$ cat config.mk
export PLATFORM = asap7
export DESIGN_NAME = bcd_addsub_serial
export DESIGN_NICKNAME = d
export VERILOG_FILES = /design/src/rtl/bcd_pkg.sv /design/src/rtl/bcd_digit_adder.sv /design/src/rtl/bcd_addsub_serial.sv
export SDC_FILE = /design/constraint.sdc
export NUM_CORES = 1
export LEC_CHECK = 0
export BUFFER_PORTS_ARGS = -buffer_cell BUFx2_ASAP7_75t_R
export CAP_MARGIN = 15
export CORE_MARGIN = 1
export CORE_UTILIZATION = 40
export CORNER = TC
export DETAILED_ROUTE_END_ITERATION = 8
export HOLD_SLACK_MARGIN = 8.0
export SYNTH_ARGS = -nofsm -noshare
export SYNTH_HDL_FRONTEND = slang
export SYNTH_SLANG_ARGS = --single-unit
$ cat constraint.sdc
# times in ps, capacitances in fF
create_clock -name clk -period 485 [get_ports clk]
set_input_delay 97 -clock clk [delete_from_list [all_inputs] [get_ports clk]]
set_output_delay 97 -clock clk [all_outputs]
set_load 1 [all_outputs]
$ cat src/rtl/bcd_pkg.sv
// Shared types and helpers for the digit-serial BCD adder/subtractor.
// BCD_SIGN_MAG_EN adds the FIX state that turns a borrowed result into a magnitude.
package bcd_pkg;

  typedef logic [3:0] bcd_digit_t;

`ifdef BCD_SIGN_MAG_EN
  typedef enum logic [1:0] {
    IDLE = 2'd0,
    RUN  = 2'd1,
    FIX  = 2'd2,
    DONE = 2'd3
  } state_t;
`else
  typedef enum logic [1:0] {
    IDLE = 2'd0,
    RUN  = 2'd1,
    DONE = 2'd2
  } state_t;
`endif

  localparam bcd_digit_t BCD_MAX_DIGIT = 4'd9;

  // Widest operand is_valid_bcd accepts; narrower operands are zero-extended.
  localparam int unsigned BCD_MAX_VEC_W = 256;

  function automatic bcd_digit_t nines_comp(input bcd_digit_t d);
    return BCD_MAX_DIGIT - d;
  endfunction

  function automatic logic is_valid_bcd(input logic [BCD_MAX_VEC_W-1:0] v);
    logic ok;
    ok = 1'b1;
    for (int i = 0; i < int'(BCD_MAX_VEC_W / 4); i++) begin
      if (v[4*i +: 4] > BCD_MAX_DIGIT) ok = 1'b0;
    end
    return ok;
  endfunction

endpackage

$ cat src/rtl/bcd_digit_adder.sv
// Single BCD digit adder: a + b + cin with +6 decimal correction.
module bcd_digit_adder
  import bcd_pkg::*;
(
  input  bcd_digit_t a,
  input  bcd_digit_t b,
  input  logic       cin,
  output bcd_digit_t sum,
  output logic       cout
);

  logic [4:0] raw;

  always_comb begin
    raw  = 5'(a) + 5'(b) + 5'(cin);
    cout = (raw > 5'd9);
    sum  = cout ? 4'(raw + 5'd6) : raw[3:0];
  end

endmodule

$ cat src/rtl/bcd_addsub_serial.sv
// Digit-serial packed-BCD adder/subtractor, LSD first, start/busy/done handshake.
// Define BCD_SIGN_MAG_EN to return |A-B| (extra FIX pass) instead of ten's complement on borrow.
module bcd_addsub_serial
  import bcd_pkg::*;
#(
  parameter int unsigned DIGITS           = 8,
  parameter int unsigned DIGITS_PER_CYCLE = 1
) (
  input  logic                  clk,
  input  logic                  resetn,
  input  logic                  start,
  input  logic                  sub,
  input  logic [4*DIGITS-1:0]   arg1,
  input  logic [4*DIGITS-1:0]   arg2,
  output logic                  busy,
  output logic                  done,
  output logic [4*DIGITS-1:0]   result,
  output logic                  carry,
  output logic                  invalid
);

  localparam int unsigned W  = 4 * DIGITS;
  localparam int unsigned SW = 4 * DIGITS_PER_CYCLE;
  localparam int unsigned N  = DIGITS / DIGITS_PER_CYCLE;
  localparam int unsigned CW = (N > 1) ? $clog2(N) : 1;

  if ((DIGITS % DIGITS_PER_CYCLE) != 0) begin : g_bad_dpc
    $error("DIGITS_PER_CYCLE must divide DIGITS");
  end
  if (W > BCD_MAX_VEC_W) begin : g_bad_digits
    $error("DIGITS exceeds the supported operand width");
  end

  state_t              state_q, state_d;
  logic [CW-1:0]       cnt_q, cnt_d;
  logic [W-1:0]        a_q, a_d, b_q, b_d, res_q, res_d;
  logic [W-1:0]        res_shift, result_d;
  logic                cin_q, cin_d, sub_q, sub_d, inv_q, inv_d;
  logic                carry_d, invalid_d, busy_d, done_d;
  logic [SW-1:0]       sum_vec;
  logic [DIGITS_PER_CYCLE:0] chain;
  logic                last_c, start_inv_c;

  // Carry chain of digit adders; B path is nine's-complemented for subtraction.
  assign chain[0] = cin_q;
  for (genvar g = 0; g < int'(DIGITS_PER_CYCLE); g++) begin : g_chain
    bcd_digit_t b_dig;
    assign b_dig = sub_q ? nines_comp(b_q[4*g +: 4]) : b_q[4*g +: 4];
    bcd_digit_adder u_add (
      .a    (a_q[4*g +: 4]),
      .b    (b_dig),
      .cin  (chain[g]),
      .sum  (sum_vec[4*g +: 4]),
      .cout (chain[g+1])
    );
  end

  // New digits enter at the MSD side so the first digit ends up at bits [3:0].
  assign res_shift   = W'({sum_vec, res_q} >> SW);
  assign last_c      = (cnt_q == CW'(N - 1));
  assign start_inv_c = ~(is_valid_bcd(BCD_MAX_VEC_W'(arg1)) & is_valid_bcd(BCD_MAX_VEC_W'(arg2)));

  always_ff @(posedge clk or negedge resetn) begin
    if (!resetn) begin
      state_q <= IDLE;
      cnt_q   <= '0;
      a_q     <= '0;
      b_q     <= '0;
      res_q   <= '0;
      cin_q   <= 1'b0;
      sub_q   <= 1'b0;
      inv_q   <= 1'b0;
      result  <= '0;
      carry   <= 1'b0;
      invalid <= 1'b0;
      busy    <= 1'b0;
      done    <= 1'b0;
    end else begin
      state_q <= state_d;
      cnt_q   <= cnt_d;
      a_q     <= a_d;
      b_q     <= b_d;
      res_q   <= res_d;
      cin_q   <= cin_d;
      sub_q   <= sub_d;
      inv_q   <= inv_d;
      result  <= result_d;
      carry   <= carry_d;
      invalid <= invalid_d;
      busy    <= busy_d;
      done    <= done_d;
    end
  end

  always_comb begin
    state_d   = state_q;
    cnt_d     = cnt_q;
    a_d       = a_q;
    b_d       = b_q;
    res_d     = res_q;
    cin_d     = cin_q;
    sub_d     = sub_q;
    inv_d     = inv_q;
    result_d  = result;
    carry_d   = carry;
    invalid_d = invalid;
    busy_d    = 1'b0;
    done_d    = 1'b0;

    unique case (state_q)
      IDLE, DONE: begin
        state_d = IDLE;
        if (start) begin
          state_d   = RUN;
          cnt_d     = '0;
          a_d       = arg1;
          b_d       = arg2;
          res_d     = '0;
          sub_d     = sub;
          cin_d     = sub;
          inv_d     = start_inv_c;
          result_d  = '0;
          carry_d   = 1'b0;
          invalid_d = 1'b0;
          busy_d    = 1'b1;
        end
      end

      RUN: begin
        a_d    = a_q >> SW;
        b_d    = b_q >> SW;
        res_d  = res_shift;
        cin_d  = chain[DIGITS_PER_CYCLE];
        cnt_d  = cnt_q + CW'(1);
        busy_d = 1'b1;
        if (last_c) begin
`ifdef BCD_SIGN_MAG_EN
          // Borrow: second pass computes 0 - raw result to recover the magnitude.
          if (sub_q && !chain[DIGITS_PER_CYCLE] && !inv_q) begin
            state_d = FIX;
            cnt_d   = '0;
            a_d     = '0;
            b_d     = res_shift;
            cin_d   = 1'b1;
            sub_d   = 1'b1;
          end else
`endif
          begin
            state_d   = DONE;
            busy_d    = 1'b0;
            done_d    = 1'b1;
            result_d  = inv_q ? '0 : res_shift;
            carry_d   = ~inv_q & (sub_q ^ chain[DIGITS_PER_CYCLE]);
            invalid_d = inv_q;
          end
        end
      end

`ifdef BCD_SIGN_MAG_EN
      FIX: begin
        a_d    = a_q >> SW;
        b_d    = b_q >> SW;
        res_d  = res_shift;
        cin_d  = chain[DIGITS_PER_CYCLE];
        cnt_d  = cnt_q + CW'(1);
        busy_d = 1'b1;
        if (last_c) begin
          state_d   = DONE;
          busy_d    = 1'b0;
          done_d    = 1'b1;
          result_d  = res_shift;
          carry_d   = 1'b1;
          invalid_d = 1'b0;
        end
      end
`endif

      default: state_d = IDLE;
    endcase
  end

endmodule

; ---- Word-level counts from Yosys, hierarchy flattened
; Cells that the tools add are included.
[word_totals]
regBits = 140
inputBits = 68
output_inout_bits = 36
[op_classes]
add_sub_neg = 5
n_lt_le_gt_ge = 17
n_eq_ne = 5
muxes = 44
n_bitwise = 5
n_reduce_logical = 6
[op_table]
columns = operator, n
row1 = 32-bit one-hot mux with 2 select lines, 4
row2 = 32-bit 2-to-1 mux, 5
row3 = 4-bit > comparator (second input constant), 16
row4 = 1-bit 2-to-1 mux, 25
row5 = 4-bit 2-to-1 mux, 2
row6 = 1-bit one-hot mux with 2 select lines, 4
row7 = 3-bit one-hot mux with 2 select lines, 1
row8 = 4-bit by 4-bit adder with 5-bit output, 1
row9 = 5-bit by 1-bit adder with 5-bit output, 1
row10 = 5-bit by 4-bit > comparator with 1-bit output (second input constant), 1
row11 = 4-bit by 3-bit adder with 4-bit output (second input constant), 1
row12 = 2-bit != test (second input constant), 2
row13 = 2-bit one-hot mux with 2 select lines, 1
row14 = 2-bit AND reduction, 2
row15 = 4-bit subtractor (first input constant), 1
row16 = 3-bit by 1-bit adder with 3-bit output (second input constant), 1
row17 = 3-bit equality test (second input constant), 1
row18 = 3-bit 2-to-1 mux, 1
row19 = 3-bit AND reduction, 1
row20 = 1-bit bitwise AND, 2
row21 = 2-bit by 1-bit equality test with 1-bit output (second input constant), 1
row22 = 2-bit equality test (second input constant), 1
row23 = 2-bit zero test, 1
row24 = 2-bit 2-to-1 mux, 1
row25 = other kinds (4), 5

; ---- Depth between registers and ports, before layout
; Gate-level depths: netlist of run 1.
[depth]
depth_word = 11
mapped_depth = 14
mapped_depth_nobuf = 13

; ---- Hierarchy
; Synthesis of run 1 repeated with hierarchy kept, for this count alone.
[hier_totals]
cells_unflattened = 588
hier_area_um2 = 94.872
[by_module_without_submodules]
columns = module, instances, cells_each, area_each_um2, seq_area_each_um2
row1 = bcd_addsub_serial, 1, 565, 92.277, 51.555
row2 = bcd_digit_adder, 1, 23, 2.595, 0.000

; ---- Least setup slack after synthesis of run 1
; Ideal clock, no wire load.
[synth_timing]
path_kind = reg2reg
start = reg sub_q
end = reg result[29]
setup_ps = 18.6
arrival_time_ps = 483.9
t_required_ps = 466.4
setup_slack_ps = -17.5
stages_incl_launch_ff = 15
n_path_buf = 1
period_less_slack_ps = 502.5
cell_sequence = DFFASRHQNx1 BUFx6f XNOR2x2 FAx1 INVx1 OR2x2 MAJx2 AO32x1 AOI21x1 FAx1 INVx1 AND5x1 OR3x1 AND3x1 OR2x2
[synth_via]
elab_chain_len = 8
elab_cells_between_ends = 9
[synth_lines]
columns = item, line_no
row1 = "start, declared", bcd_addsub_serial.sv:38  ; logic cin_q, cin_d, sub_q, sub_d, inv_q, inv_d;
row2 = "start signal, assigned", bcd_addsub_serial.sv:85  ; sub_q <= sub_d;
row3 = 4-bit 2-to-1 mux *, bcd_addsub_serial.sv:48  ; assign b_dig = sub_q ? nines_comp(b_q[4*g +: 4]) : b_q[4*g +: 4];
row4 = 4-bit by 4-bit adder with 5-bit output *, bcd_digit_adder.sv:15  ; raw = 5'(a) + 5'(b) + 5'(cin);
row5 = 5-bit by 1-bit adder with 5-bit output *, bcd_digit_adder.sv:15
row6 = 4-bit by 3-bit adder with 4-bit output / 5-bit by 4-bit > comparator with 1-bit output (equally long branches), "bcd_digit_adder.sv:17, bcd_digit_adder.sv:16"
row7 = 4-bit 2-to-1 mux *, bcd_digit_adder.sv:17  ; sum = cout ? 4'(raw + 5'd6) : raw[3:0];
row8 = 32-bit 2-to-1 mux *, bcd_addsub_serial.sv:152  ; result_d = inv_q ? '0 : res_shift;
row9 = 32-bit 2-to-1 mux *, bcd_addsub_serial.sv:136  ; if (last_c) begin
row10 = 32-bit one-hot mux with 2 select lines *, bcd_addsub_serial.sv:110  ; unique case (state_q)
row11 = "end signal, assigned", bcd_addsub_serial.sv:87  ; result <= result_d;
row12 = "end, declared", bcd_addsub_serial.sv:17  ; output logic [4*DIGITS-1:0] result,
; Mark *: on every way between the ends. The rest lies on a longest branch, timed or not. The select of a mux whose other input is x is not followed.
; A chain may end at the register's enable or synchronous reset.

; ---- Worst setup path in the final report of run 1
[layout_timing]
start = reg b_q[0]
end = reg result[29]
[layout_via]
elab_chain_len = 9
elab_cells_between_ends = 10
[layout_lines]
columns = item, line_no
row1 = "start, declared", bcd_addsub_serial.sv:36  ; logic [W-1:0] a_q, a_d, b_q, b_d, res_q, res_d;
row2 = "start signal, assigned", bcd_addsub_serial.sv:68  ; b_q <= '0;
row3 = "start signal, assigned", bcd_addsub_serial.sv:82  ; b_q <= b_d;
row4 = 4-bit subtractor, bcd_pkg.sv:28  ; return BCD_MAX_DIGIT - d;
row5 = 4-bit 2-to-1 mux *, bcd_addsub_serial.sv:48
row6 = 4-bit by 4-bit adder with 5-bit output *, bcd_digit_adder.sv:15
row7 = 5-bit by 1-bit adder with 5-bit output *, bcd_digit_adder.sv:15
row8 = 4-bit by 3-bit adder with 4-bit output / 5-bit by 4-bit > comparator with 1-bit output (equally long branches), "bcd_digit_adder.sv:17, bcd_digit_adder.sv:16"
row9 = 4-bit 2-to-1 mux *, bcd_digit_adder.sv:17
row10 = 32-bit 2-to-1 mux *, bcd_addsub_serial.sv:152
row11 = 32-bit 2-to-1 mux *, bcd_addsub_serial.sv:136
row12 = 32-bit one-hot mux with 2 select lines *, bcd_addsub_serial.sv:110
; Marks and branches as above.

==> results of run 1 <==
[per-stage QoR]
step / instance area [um2] / instances / setup slack, ps / utilization, % / hold slack [ps]
finish: 114 / 918 / 20.5 / 49.3 / 36.7
global route: 114 / 918 / 5.70 / 49.3 / 33.7
CTS: 114 / 916 / 12.7 / 49.2 / 36.3
detailed placement: 109 / 885 / 17.5 / 47.0 / 56.6
global placement: 109 / 885 / 27.2 / 47.0 / 56.6
floorplan: 100 / 699 / -17.2 / - / 54.8
[sequential cells by signal (all words and copies together), names as in the netlist, 2 cells and up]
name	cells
state_q	2
b_q	32
cnt_q	3
a_q	32
result	32
res_q	28
[layout by cell type (no fill, tap or decap), types with 3 or more instances in the layout]
| master | instances |
|---|---|
| NOR2x1 | 8 |
| XNOR2x2 | 4 |
| AND3x1 | 4 |
| NAND2x1 | 46 |
| AOI21x1 | 43 |
| TIEHIx1 | 136 |
| BUFx2 | 102 |
| OAI21x1 | 5 |
| INVx1 | 72 |
| OR4x1 | 6 |
| BUFx6f | 4 |
| FAx1 | 3 |
| BUFx3 | 11 |
| OAI22x1 | 57 |
| OA211x2 | 42 |
| INVx4 | 4 |
| INVx3 | 3 |
| BUFx10 | 18 |
| AO21x2 | 3 |
| OA21x2 | 20 |
| DFFASRHQNx1 | 136 |
| OR3x1 | 5 |
| AO32x1 | 23 |
| OR2x2 | 4 |
| AND2x2 | 4 |
| BUFx8 | 3 |
| AO21x1 | 23 |
[worst register-to-register path: stages, from the launching register on]
cell,delay (ps)
DFFASRHQNx1,64
XNOR2x2,42
FAx1,21
INVx1,19
OR2x2,27
MAJx2,27
AO32x1,33
AOI21x1,20
FAx1,59
BUFx3,29
AND3x1,26
AO21x1,17
OR3x1,18
AND3x1,24
OR2x2,19
[what timing repair did]
action / 4_1_cts / 5_1_grt
endpoints found under the hold margin: 0 / 0
gates resized for setup: 0 / 0
setup endpoints to repair: 0 / 1
setup buffers: 0 / 2
[routing by layer]
layer	track usage, %	vias to the layer above	share of wire, %
M2	18.1	3723	38
M3	16.1	364	52
M1	-	2310	-
M5	2.31	0	2.9
M6	0	0	0
M4	2.17	64	7.3
M7	0	-	0
[logic make-up (layout without fill, tap and decap cells)]
| group | Yosys count | count (layout) | synth area share [%] |
|---|---|---|---|
| buffers and inverters | 114 | 221 | 7.14 |
| xor gates and xnor gates | 6 | 6 | 1.04 |
| AOI/OAI and AO/OA | 221 | 221 | 28.3 |
| DFF | 136 | 136 | 54.7 |
| adders and majority gates | 4 | 4 | 0.790 |
| and+or+nand+nor | 82 | 82 | 7.90 |
| other | 1 | 136 | 0.0464 |
[final cells by class]
class                           count  area share, %
Clock inverter                      9          0.678
Timing Repair Buffer              118           7.97
Tap cell                          112           2.87
Inverter                           72           2.76
Tie cell                          136           5.22
Clock buffer                       22           3.77
Sequential cell                   136           45.2
Multi-Input combinational cell    313           31.5
[power groups by stage]
stage	clock, W	combinational [W]	sequential, W
2_1_floorplan	0	0.000612	0.000549
3_3_place_gp	0	0.000657	0.000569
3_5_place_dp	0	0.000672	0.000572
4_1_cts	0.000330	0.000674	0.000565
5_1_grt	0.000339	0.000716	0.000572
6_report	0.000327	0.000681	0.000564
[worst min-delay path by stage]
| stage | slack [ps] | startpoint | endpoint |
|---|---|---|---|
| 2_1_floorplan | 55 | invalid | invalid |
| 3_3_place_gp | 57 | b_q[22] | b_q[18] |
| 3_5_place_dp | 57 | b_q[18] | b_q[14] |
| 4_1_cts | 36 | arg1[28] | a_q[28] |
| 5_1_grt | 34 | arg1[28] | a_q[28] |
| 6_report | 37 | resetn | result[22] |
==> metrics.txt, run 1 <==
status finished, final reports clean; Post-synth top cells DFFASRHQNx1 (136), INVx1 (72), OAI22x1 (57), NAND2x1 (46), AOI21x1 (43); CP Class register to register; Tcrit/Tclk final 95.8%; grt total ovfl 0; r2r setup slk ~20 ps; Final nets 865; H-tree depth 4; Routed M3 length between 900 and 1000 um; CP bufs+invs 2; hold buffer count at cts 0; worst-skew pair later-pin latency around 84 ps; Multi-input gate area approximately 36 um2; Worst setup EP type register; count leader, synth DFFASRHQNx1; crit path from b_q[0]; ys async rst share 100%; final setup vio count 0; gpl congestion 0.540; DRC violations left 0; drt pass-1 iters 4; worst r2r src b_q[0]; post-DP HPWL around 1300 um; final-report hold violation count 0; Mapped Cells around 560; ant diodes 0; first-pass GRT wire length between 3000 and 4000 um; Main synth FF type DFFASRHQNx1; Worst Skew about 5.7 ps; R2R depth 14; # IOs 104; Seq/Total Area, Yosys 54.7%; antenna viol nets, final 0; Initial Utilization approximately 41%; FMAX 2150 MHz; CP max stage cell DFFASRHQNx1; GRT Overall Usage between 7 and 8%; Tmin final around 460 ps; Layout fillers ~1.2k; Tightest Hold Check Type input pin to asynchronous set/reset pin; Mapped Avg Cell Area approximately 0.17 um2; number of core rows 56; RSZ-0062 raised after global routing false; overall power 0.00157 W; Die Area 301 um2; R2R Path End result[29]; die span in y about 17 um; startpoint types register; share of cells above drive strength 1 between 20% and 30%; vias in the first global route a little over 6k; fin. max-slew vios 0; crit-path cells XNOR2x2, FAx1, INVx1, OR2x2, MAJx2, AO32x1, AOI21x1, FAx1, BUFx3, AND3x1, AO21x1, OR3x1, AND3x1, OR2x2; clk sinks 136; pin slew with the least headroom to its limit 208 ps; setup TNS 0 ps; Avg WL per Cell about 2.1 um; delay-heaviest family, CP simple AND/OR/NAND/NOR gates; M4 Wirelength 141 um; CP Depth 14; clock slew at reported path FFs 14 ps; First DRT Iteration DRCs approximately 270; wl on M2 between 700 and 800 um; top cells by area, synth DFFASRHQNx1 (55%), OAI22x1 (8.8%), AOI21x1 (5.3%); Internal Power ~0.00095 W; Peak VDD IR ~5.4 mV; Switching Share about two fifths; Mapped Area roughly 94 um2; CTS Root Cell BUFx4; post-synth top area share roughly 55%; Reg area a little over 50 um2; PD cells between 10000 and 15000 nW/um2; yosys warns 1; Clock Power Share about a fifth; crit-path max cell delay between 60 and 70 ps; slew margin rel. roughly a third; Critical Path AT around 530 ps; CTS Buf Count 17; Synth Register Bits 136; LEAKAGE ~73 nW; via count roughly 6.5k; critical path peak fanout 6; CTS max path bufs 2; largest net degree at the start of global routing 72; IO buf count 103; Core Box Area 231 um2; critical path endpoint result[29]; Net Switching 0.000621 W; Layout area overhead 21.0%; vias per cell 7.04; post-synthesis cell type count 33; Die Width between 15 and 20 um; Comb power frac approximately 43%; Reg power frac 35.9%; largest area contributor in the netlist DFFASRHQNx1; Post-Route WL 1920 um; CTS tree done; MaxCap Viol Count 0; CP Data Required Time between 500 and 600 ps
Note: power is estimated with default switching activity, not from simulation.
==> run 2: changes to the inputs <==
--- a/config.mk
+++ b/config.mk
@@ -14,4 +14,6 @@
 export HOLD_SLACK_MARGIN = 8.0
 export SYNTH_ARGS = -nofsm -noshare
 export SYNTH_HDL_FRONTEND = slang
+export SYNTH_HIERARCHICAL = 1
+export SYNTH_MINIMUM_KEEP_SIZE = 0
 export SYNTH_SLANG_ARGS = --single-unit
==> constraint.sdc (replaced) <==
# times in ps, capacitances in fF
create_clock -name clk -period 580 [get_ports clk]
set_input_delay 116 -clock clk [delete_from_list [all_inputs] [get_ports clk]]
set_output_delay 116 -clock clk [all_outputs]
set_load 1 [all_outputs]
==> metrics.txt, run 2 <==
status finished, final reports clean; Critical Path AT about 550 ps; yosys warns 33; Avg WL per Cell 2.04 um; ant diodes 0; Main synth FF type DFFASRHQNx1; Seq/Total Area, Yosys a little over half; Peak VDD IR ~5.0 mV; H-tree depth 4; grt total ovfl 0; pin slew with the least headroom to its limit 281 ps; Post-DP Area between 100 and 150 um2; Post-synth top cells DFFASRHQNx1 (136), INVx1 (75), NAND2x1 (45), AOI21x1 (42), OA211x2 (42); cts repair resizes 0; Top Registers a_q: 32 flops, b_q: 32 flops, result: 32 flops; final setup vio count 0; vias per cell between 6 and 7; CTS tree done; LEAKAGE ~73 nW; GRT Overall Usage roughly 8%; Mapped Avg Cell Area 0.161 um2; Min Hold Slack between 50 and 60 ps; Die Width 17.4 um; most frequent cells in the layout DFFASRHQNx1 (136), TIEHIx1 (136), BUFx2 (103); Tmin final between 400 and 500 ps; RSZ-0062 raised after global routing false; # IOs about 100; post-CTS setup buffer count 0; antenna viol nets, final 0; vias in the first global route between 6k and 7k; Mapped Cells 588; Layout area overhead 20.0%; CP Data Required Time 644 ps; Post-Route WL roughly 1900 um; Final nets 874; setup TNS 0 ps; post-synthesis cell type count 35; slew margin rel. ~12%; gpl congestion approximately 0.54; post-DP HPWL ~1300 um; first-pass GRT wire length around 3000 um; PD cells approximately 11000 nW/um2; Tcrit/Tclk final 83.7%; ys async rst share 100%; via count approximately 6.4k; Mapped Area between 90 and 100 um2; top cells by area, synth DFFASRHQNx1 (54%), AOI21x1 (5.2%), OA211x2 (5.2%); Placed Cells ~900; final-report hold violation count 0; startpoint types register; IO buf count around 100; CP Class register to register; CTS max path bufs 2; MaxCap Viol Count 0; number of core rows 56; clock slew at reported path FFs ~17 ps; FMAX between 2000 and 2500 MHz; crit-path cells XOR2x2, FAx1, INVx1, MAJx2, MAJx2, FAx1, INVx1, AND3x1, OR2x2, AND4x1, AO21x1; Final Cell Area 114 um2; largest area contributor in the netlist DFFASRHQNx1; critical path peak fanout 6; worst-skew pair later-pin latency roughly 85 ps; Synth Register Bits between 100 and 150; crit-path max cell delay 113 ps; clk sinks between 100 and 150; Worst Skew 6.67 ps; hold buffer count at cts 0; DRC violations left 0; count leader, synth DFFASRHQNx1; First DRT Iteration DRCs approximately 180; CTS Root Cell BUFx4; overall power approximately 0.0013 W; die span in y approximately 17 um; post-synth top area share between 50% and 60%; largest net degree at the start of global routing about 100; fin. max-slew vios 0; Initial Utilization 40.9%; Core Box Area 232 um2; drt pass-1 iters 4; fin cells about 930; share of cells above drive strength 1 about a quarter; Die Area 303 um2; CP max stage cell FAx1; CTS Buf Count 17; Tightest Hold Check Type register to register; Worst setup EP type register
==> run 2: changes by cell type after synthesis, sizes merged, moves of 6 or more <==
cell   before  now
OAI22      57   24
OR3         5   28
OAI21       5   27
AND4        1    9
AO21       26   32
NOR2        8    2
==> run 2: metal layers <==
layer | wire (um) | up-vias | part of all wire [%] | global-route usage [%]
M3 | 887 | 392 | 47 | 14.3
M2 | 769 | 3621 | 41 | 19.8
M5 | 63 | 0 | 3.3 | 2.07
M1 | - | 2345 | - | -
M4 | 175 | 64 | 9.2 | 2.68
M7 | 0 | - | 0 | 0
M6 | 0 | 0 | 0 | 0
==> run 2: layout make-up <==
type	count	area (um2)
tie cells	136	5.95
repair buffers	107	7.95
fillers	1203	118
clock inverters	14	2.03
clock buffers	18	3.44
multi-input cells	329	36.4
flip-flops and latches	136	51.6
well taps	112	3.27
inverters	76	3.34
==> run 2: critical path: cells and delay by family (launching register included) <==
| kind | cells | cell delay [ps] |
|---|---|---|
| fa+ha+maj | 4 | 198 |
| simple gates | 3 | 79 |
| flops | 1 | 75 |
| buf+inv | 2 | 56 |
| xor+xnor | 1 | 38 |
| compound gates | 1 | 17 |
==> run 2: kinds of logic (layout without fill, tap and decap cells) <==
group,count (synthesis),count (layout),synth area share [%]
AOI/OAI and AO/OA,216,216,26.5
DFF,136,136,54.3
buffers and inverters,122,215,7.28
and+or+nand+nor,102,102,9.84
xor gates and xnor gates,6,6,1.03
adders and majority gates,5,5,0.922
other,1,136,0.0461
==> run 2: final timing paths <==
kind                       startpoint    endpoint  slack, ps  depth (start not counted)
setup / recovery                sub_q  result[31]         95                         11
hold / removal              res_q[30]   res_q[26]         52                          1
setup reg to reg                sub_q  result[31]         95                         11
hold reg to reg             res_q[30]   res_q[26]         52                          1
max in group asynchronous      resetn    cnt_q[0]        344                          2
min in group asynchronous      resetn     b_q[24]         68                          1
==> run 2: stage by stage <==
| stage | setup slack, ps | util, % |
|---|---|---|
| detailed placement | 94.9 | 46.8 |
| global placement | 102 | 46.8 |
| CTS | 93.9 | 49.1 |
| floorplan | 142 | - |
| global route | 77.7 | 49.1 |
| finish | 94.7 | 49.1 |
==> run 2: power by group <==
group	leakage, nW	total, W	internal, W	switching (W)
Sequential	22.3	0.000465	0.000380	0.0000847
Combinational	43.9	0.000549	0.000240	0.000309
Clock	6.83	0.000264	0.000136	0.000128
Total	73.0	0.00128	0.000757	0.000522
==> run 3: changes to the inputs <==
==> constraint.sdc (replaced) <==
# times in ps, capacitances in fF
create_clock -name clk -period 438 [get_ports clk]
set_input_delay 87.6 -clock clk [delete_from_list [all_inputs] [get_ports clk]]
set_output_delay 87.6 -clock clk [all_outputs]
set_load 1 [all_outputs]
==> metrics.txt, run 3 (synthesized netlist as in run 2, its figures left out) <==
Critical Path AT between 400 and 500 ps; CTS Buf Count 17; CTS tree done; status finished, final reports clean; worst-skew pair later-pin latency 85 ps; Comb power frac ~45%; CTS max path bufs 2; Switching Share approximately 39%; Layout area overhead 21.1%; First DRT Iteration DRCs about 210; Min Hold Slack approximately 16 ps; drt pass-1 iters 4; MaxCap Viol Count 0; R2R Path End result[29]; slew margin rel. 48.1%; Tightest Hold Check Type input pin to asynchronous set/reset pin; Worst setup EP type register; gpl congestion between 0.5 and 0.6; fin. max-slew vios 0; most frequent cells in the layout DFFASRHQNx1 (136), TIEHIx1 (136), BUFx2 (102); overall power around 0.0018 W; FMAX between 2000 and 2500 MHz; Internal Power between 0.001 and 0.0015 W; CP Data Required Time 502 ps; Final nets around 890; r2r setup slk around 15 ps; wl on M2 786 um; CP Class register to register; crit path from sub_q; M4 Wirelength around 150 um; Post-Route WL 1930 um; LEAKAGE 75.6 nW; Avg WL per Cell between 2 and 2.5 um; DRC violations left 0; PD cells about 15000 nW/um2; via count approximately 6.5k; R2R depth 12; # IOs 104; post-route worst setup slack ~15 ps; Layout fillers 1226; first-pass GRT wire length roughly 3100 um; Tmin final about 420 ps; final setup vio count 0; Worst Skew 6.63 ps; post-DP HPWL between 1000 and 1500 um; pin slew with the least headroom to its limit ~170 ps; IO buf count slightly above 100; Core Box Area between 200 and 250 um2; Reg power frac a little over a third; worst r2r src sub_q; Net Switching ~0.00069 W; final-report hold violation count 0; CTS Root Cell BUFx4; share of cells above drive strength 1 28.0%; Top Registers a_q: 32 flops, b_q: 32 flops, result: 32 flops; vias in the first global route 6150; max layer used M5; Peak VDD IR about 5.7 mV; vias per cell about 7; startpoint types register; GRT Overall Usage around 8%; Clock Power Share just over 20%; Die Width 17.4 um; die span in y 17.4 um; Initial Utilization between 40% and 50%; largest net degree at the start of global routing 95; grt total ovfl 0; Tcrit/Tclk final 96.5%; Place WS -9.17 ps; critical path peak fanout 5; clock slew at reported path FFs around 16 ps; antenna viol nets, final 0; clk sinks around 140; ant diodes 0; H-tree depth 4; Die Area a little over 300 um2; number of core rows 56; Routed M3 length slightly above 900 um
[run 3: cell count changes in the layout (fill, tap and decap cells not counted)]
cell / change
BUFx8: +2
INVx4: +1
INVx5: +1
BUFx10: +4
CKINVDCx5p33: -3
BUFx2: -1
INVx1: -1
INVx3: -1
INVx8: -1
BUFx3: +13
INVx6: -2
INVx2: +1
[run 3: stage by stage]
| step | setup TNS (ps) | cell area, um2 | util (%) | std cells |
|---|---|---|---|---|
| after floorplan | 0 | 101 | - | 723 |
| after global placement | -1.74 | 110 | 47.2 | 906 |
| after detailed placement | -10.4 | 110 | 47.2 | 906 |
| after CTS | 0 | 115 | 49.4 | 938 |
| after global routing | -1.21 | 115 | 49.6 | 941 |
| final | 0 | 115 | 49.6 | 941 |
[run 3: how the worst max path moves through the flow]
stage,to,cells after the start
after global placement,result[31],12
after CTS,result[31],12
after floorplan,carry,11
after detailed placement,result[31],12
after global routing,result[29],12
final,result[29],12
[run 3: per-layer routing]
layer	global-route usage, %	vias to the layer above
M7	0	-
M6	0	0
M5	2.31	0
M4	2.73	67
M3	14.8	360
M2	19.4	3674
M1	-	2374
[run 3: worst max-delay path, cell delays in order (launching register included)]
cell and delay, ps:
DFFASRHQNx1 63, BUFx3 24, BUFx3 20, NOR2x1 12
XNOR2x2 41, MAJx2 33, FAx1 78, BUFx3 32
BUFx3 19, OAI21x1 11, AO21x2 23, AND4x1 30
AO21x1 17
[run 3: power by group through the flow]
stage	combinational (W)	clock, W	sequential (W)
2_1_floorplan	0.000687	0	0.000598
3_3_place_gp	0.000753	0	0.000615
3_5_place_dp	0.000766	0	0.000617
4_1_cts	0.000776	0.000358	0.000610
5_1_grt	0.000832	0.000370	0.000618
6_report	0.000791	0.000354	0.000610
[run 3: layout make-up]
type                    count  area (um2)  area share, %
repair buffers            122        9.49           8.26
flip-flops and latches    136        51.6           44.9
clock buffers              21        4.13           3.59
clock inverters             9       0.802          0.698
inverters                  76        3.35           2.92
tie cells                 136        5.95           5.18
multi-input cells         329        36.4           31.6
well taps                 112        3.27           2.84
[run 3: timing repair]
item | in CTS | in global routing
hold buffers | 0 | 0
setup buffers | 2 | 3
resized for setup | 0 | 1
setup endpoints to repair | 2 | 2
pin swaps | 1 | 3
cloned | 0 | 0
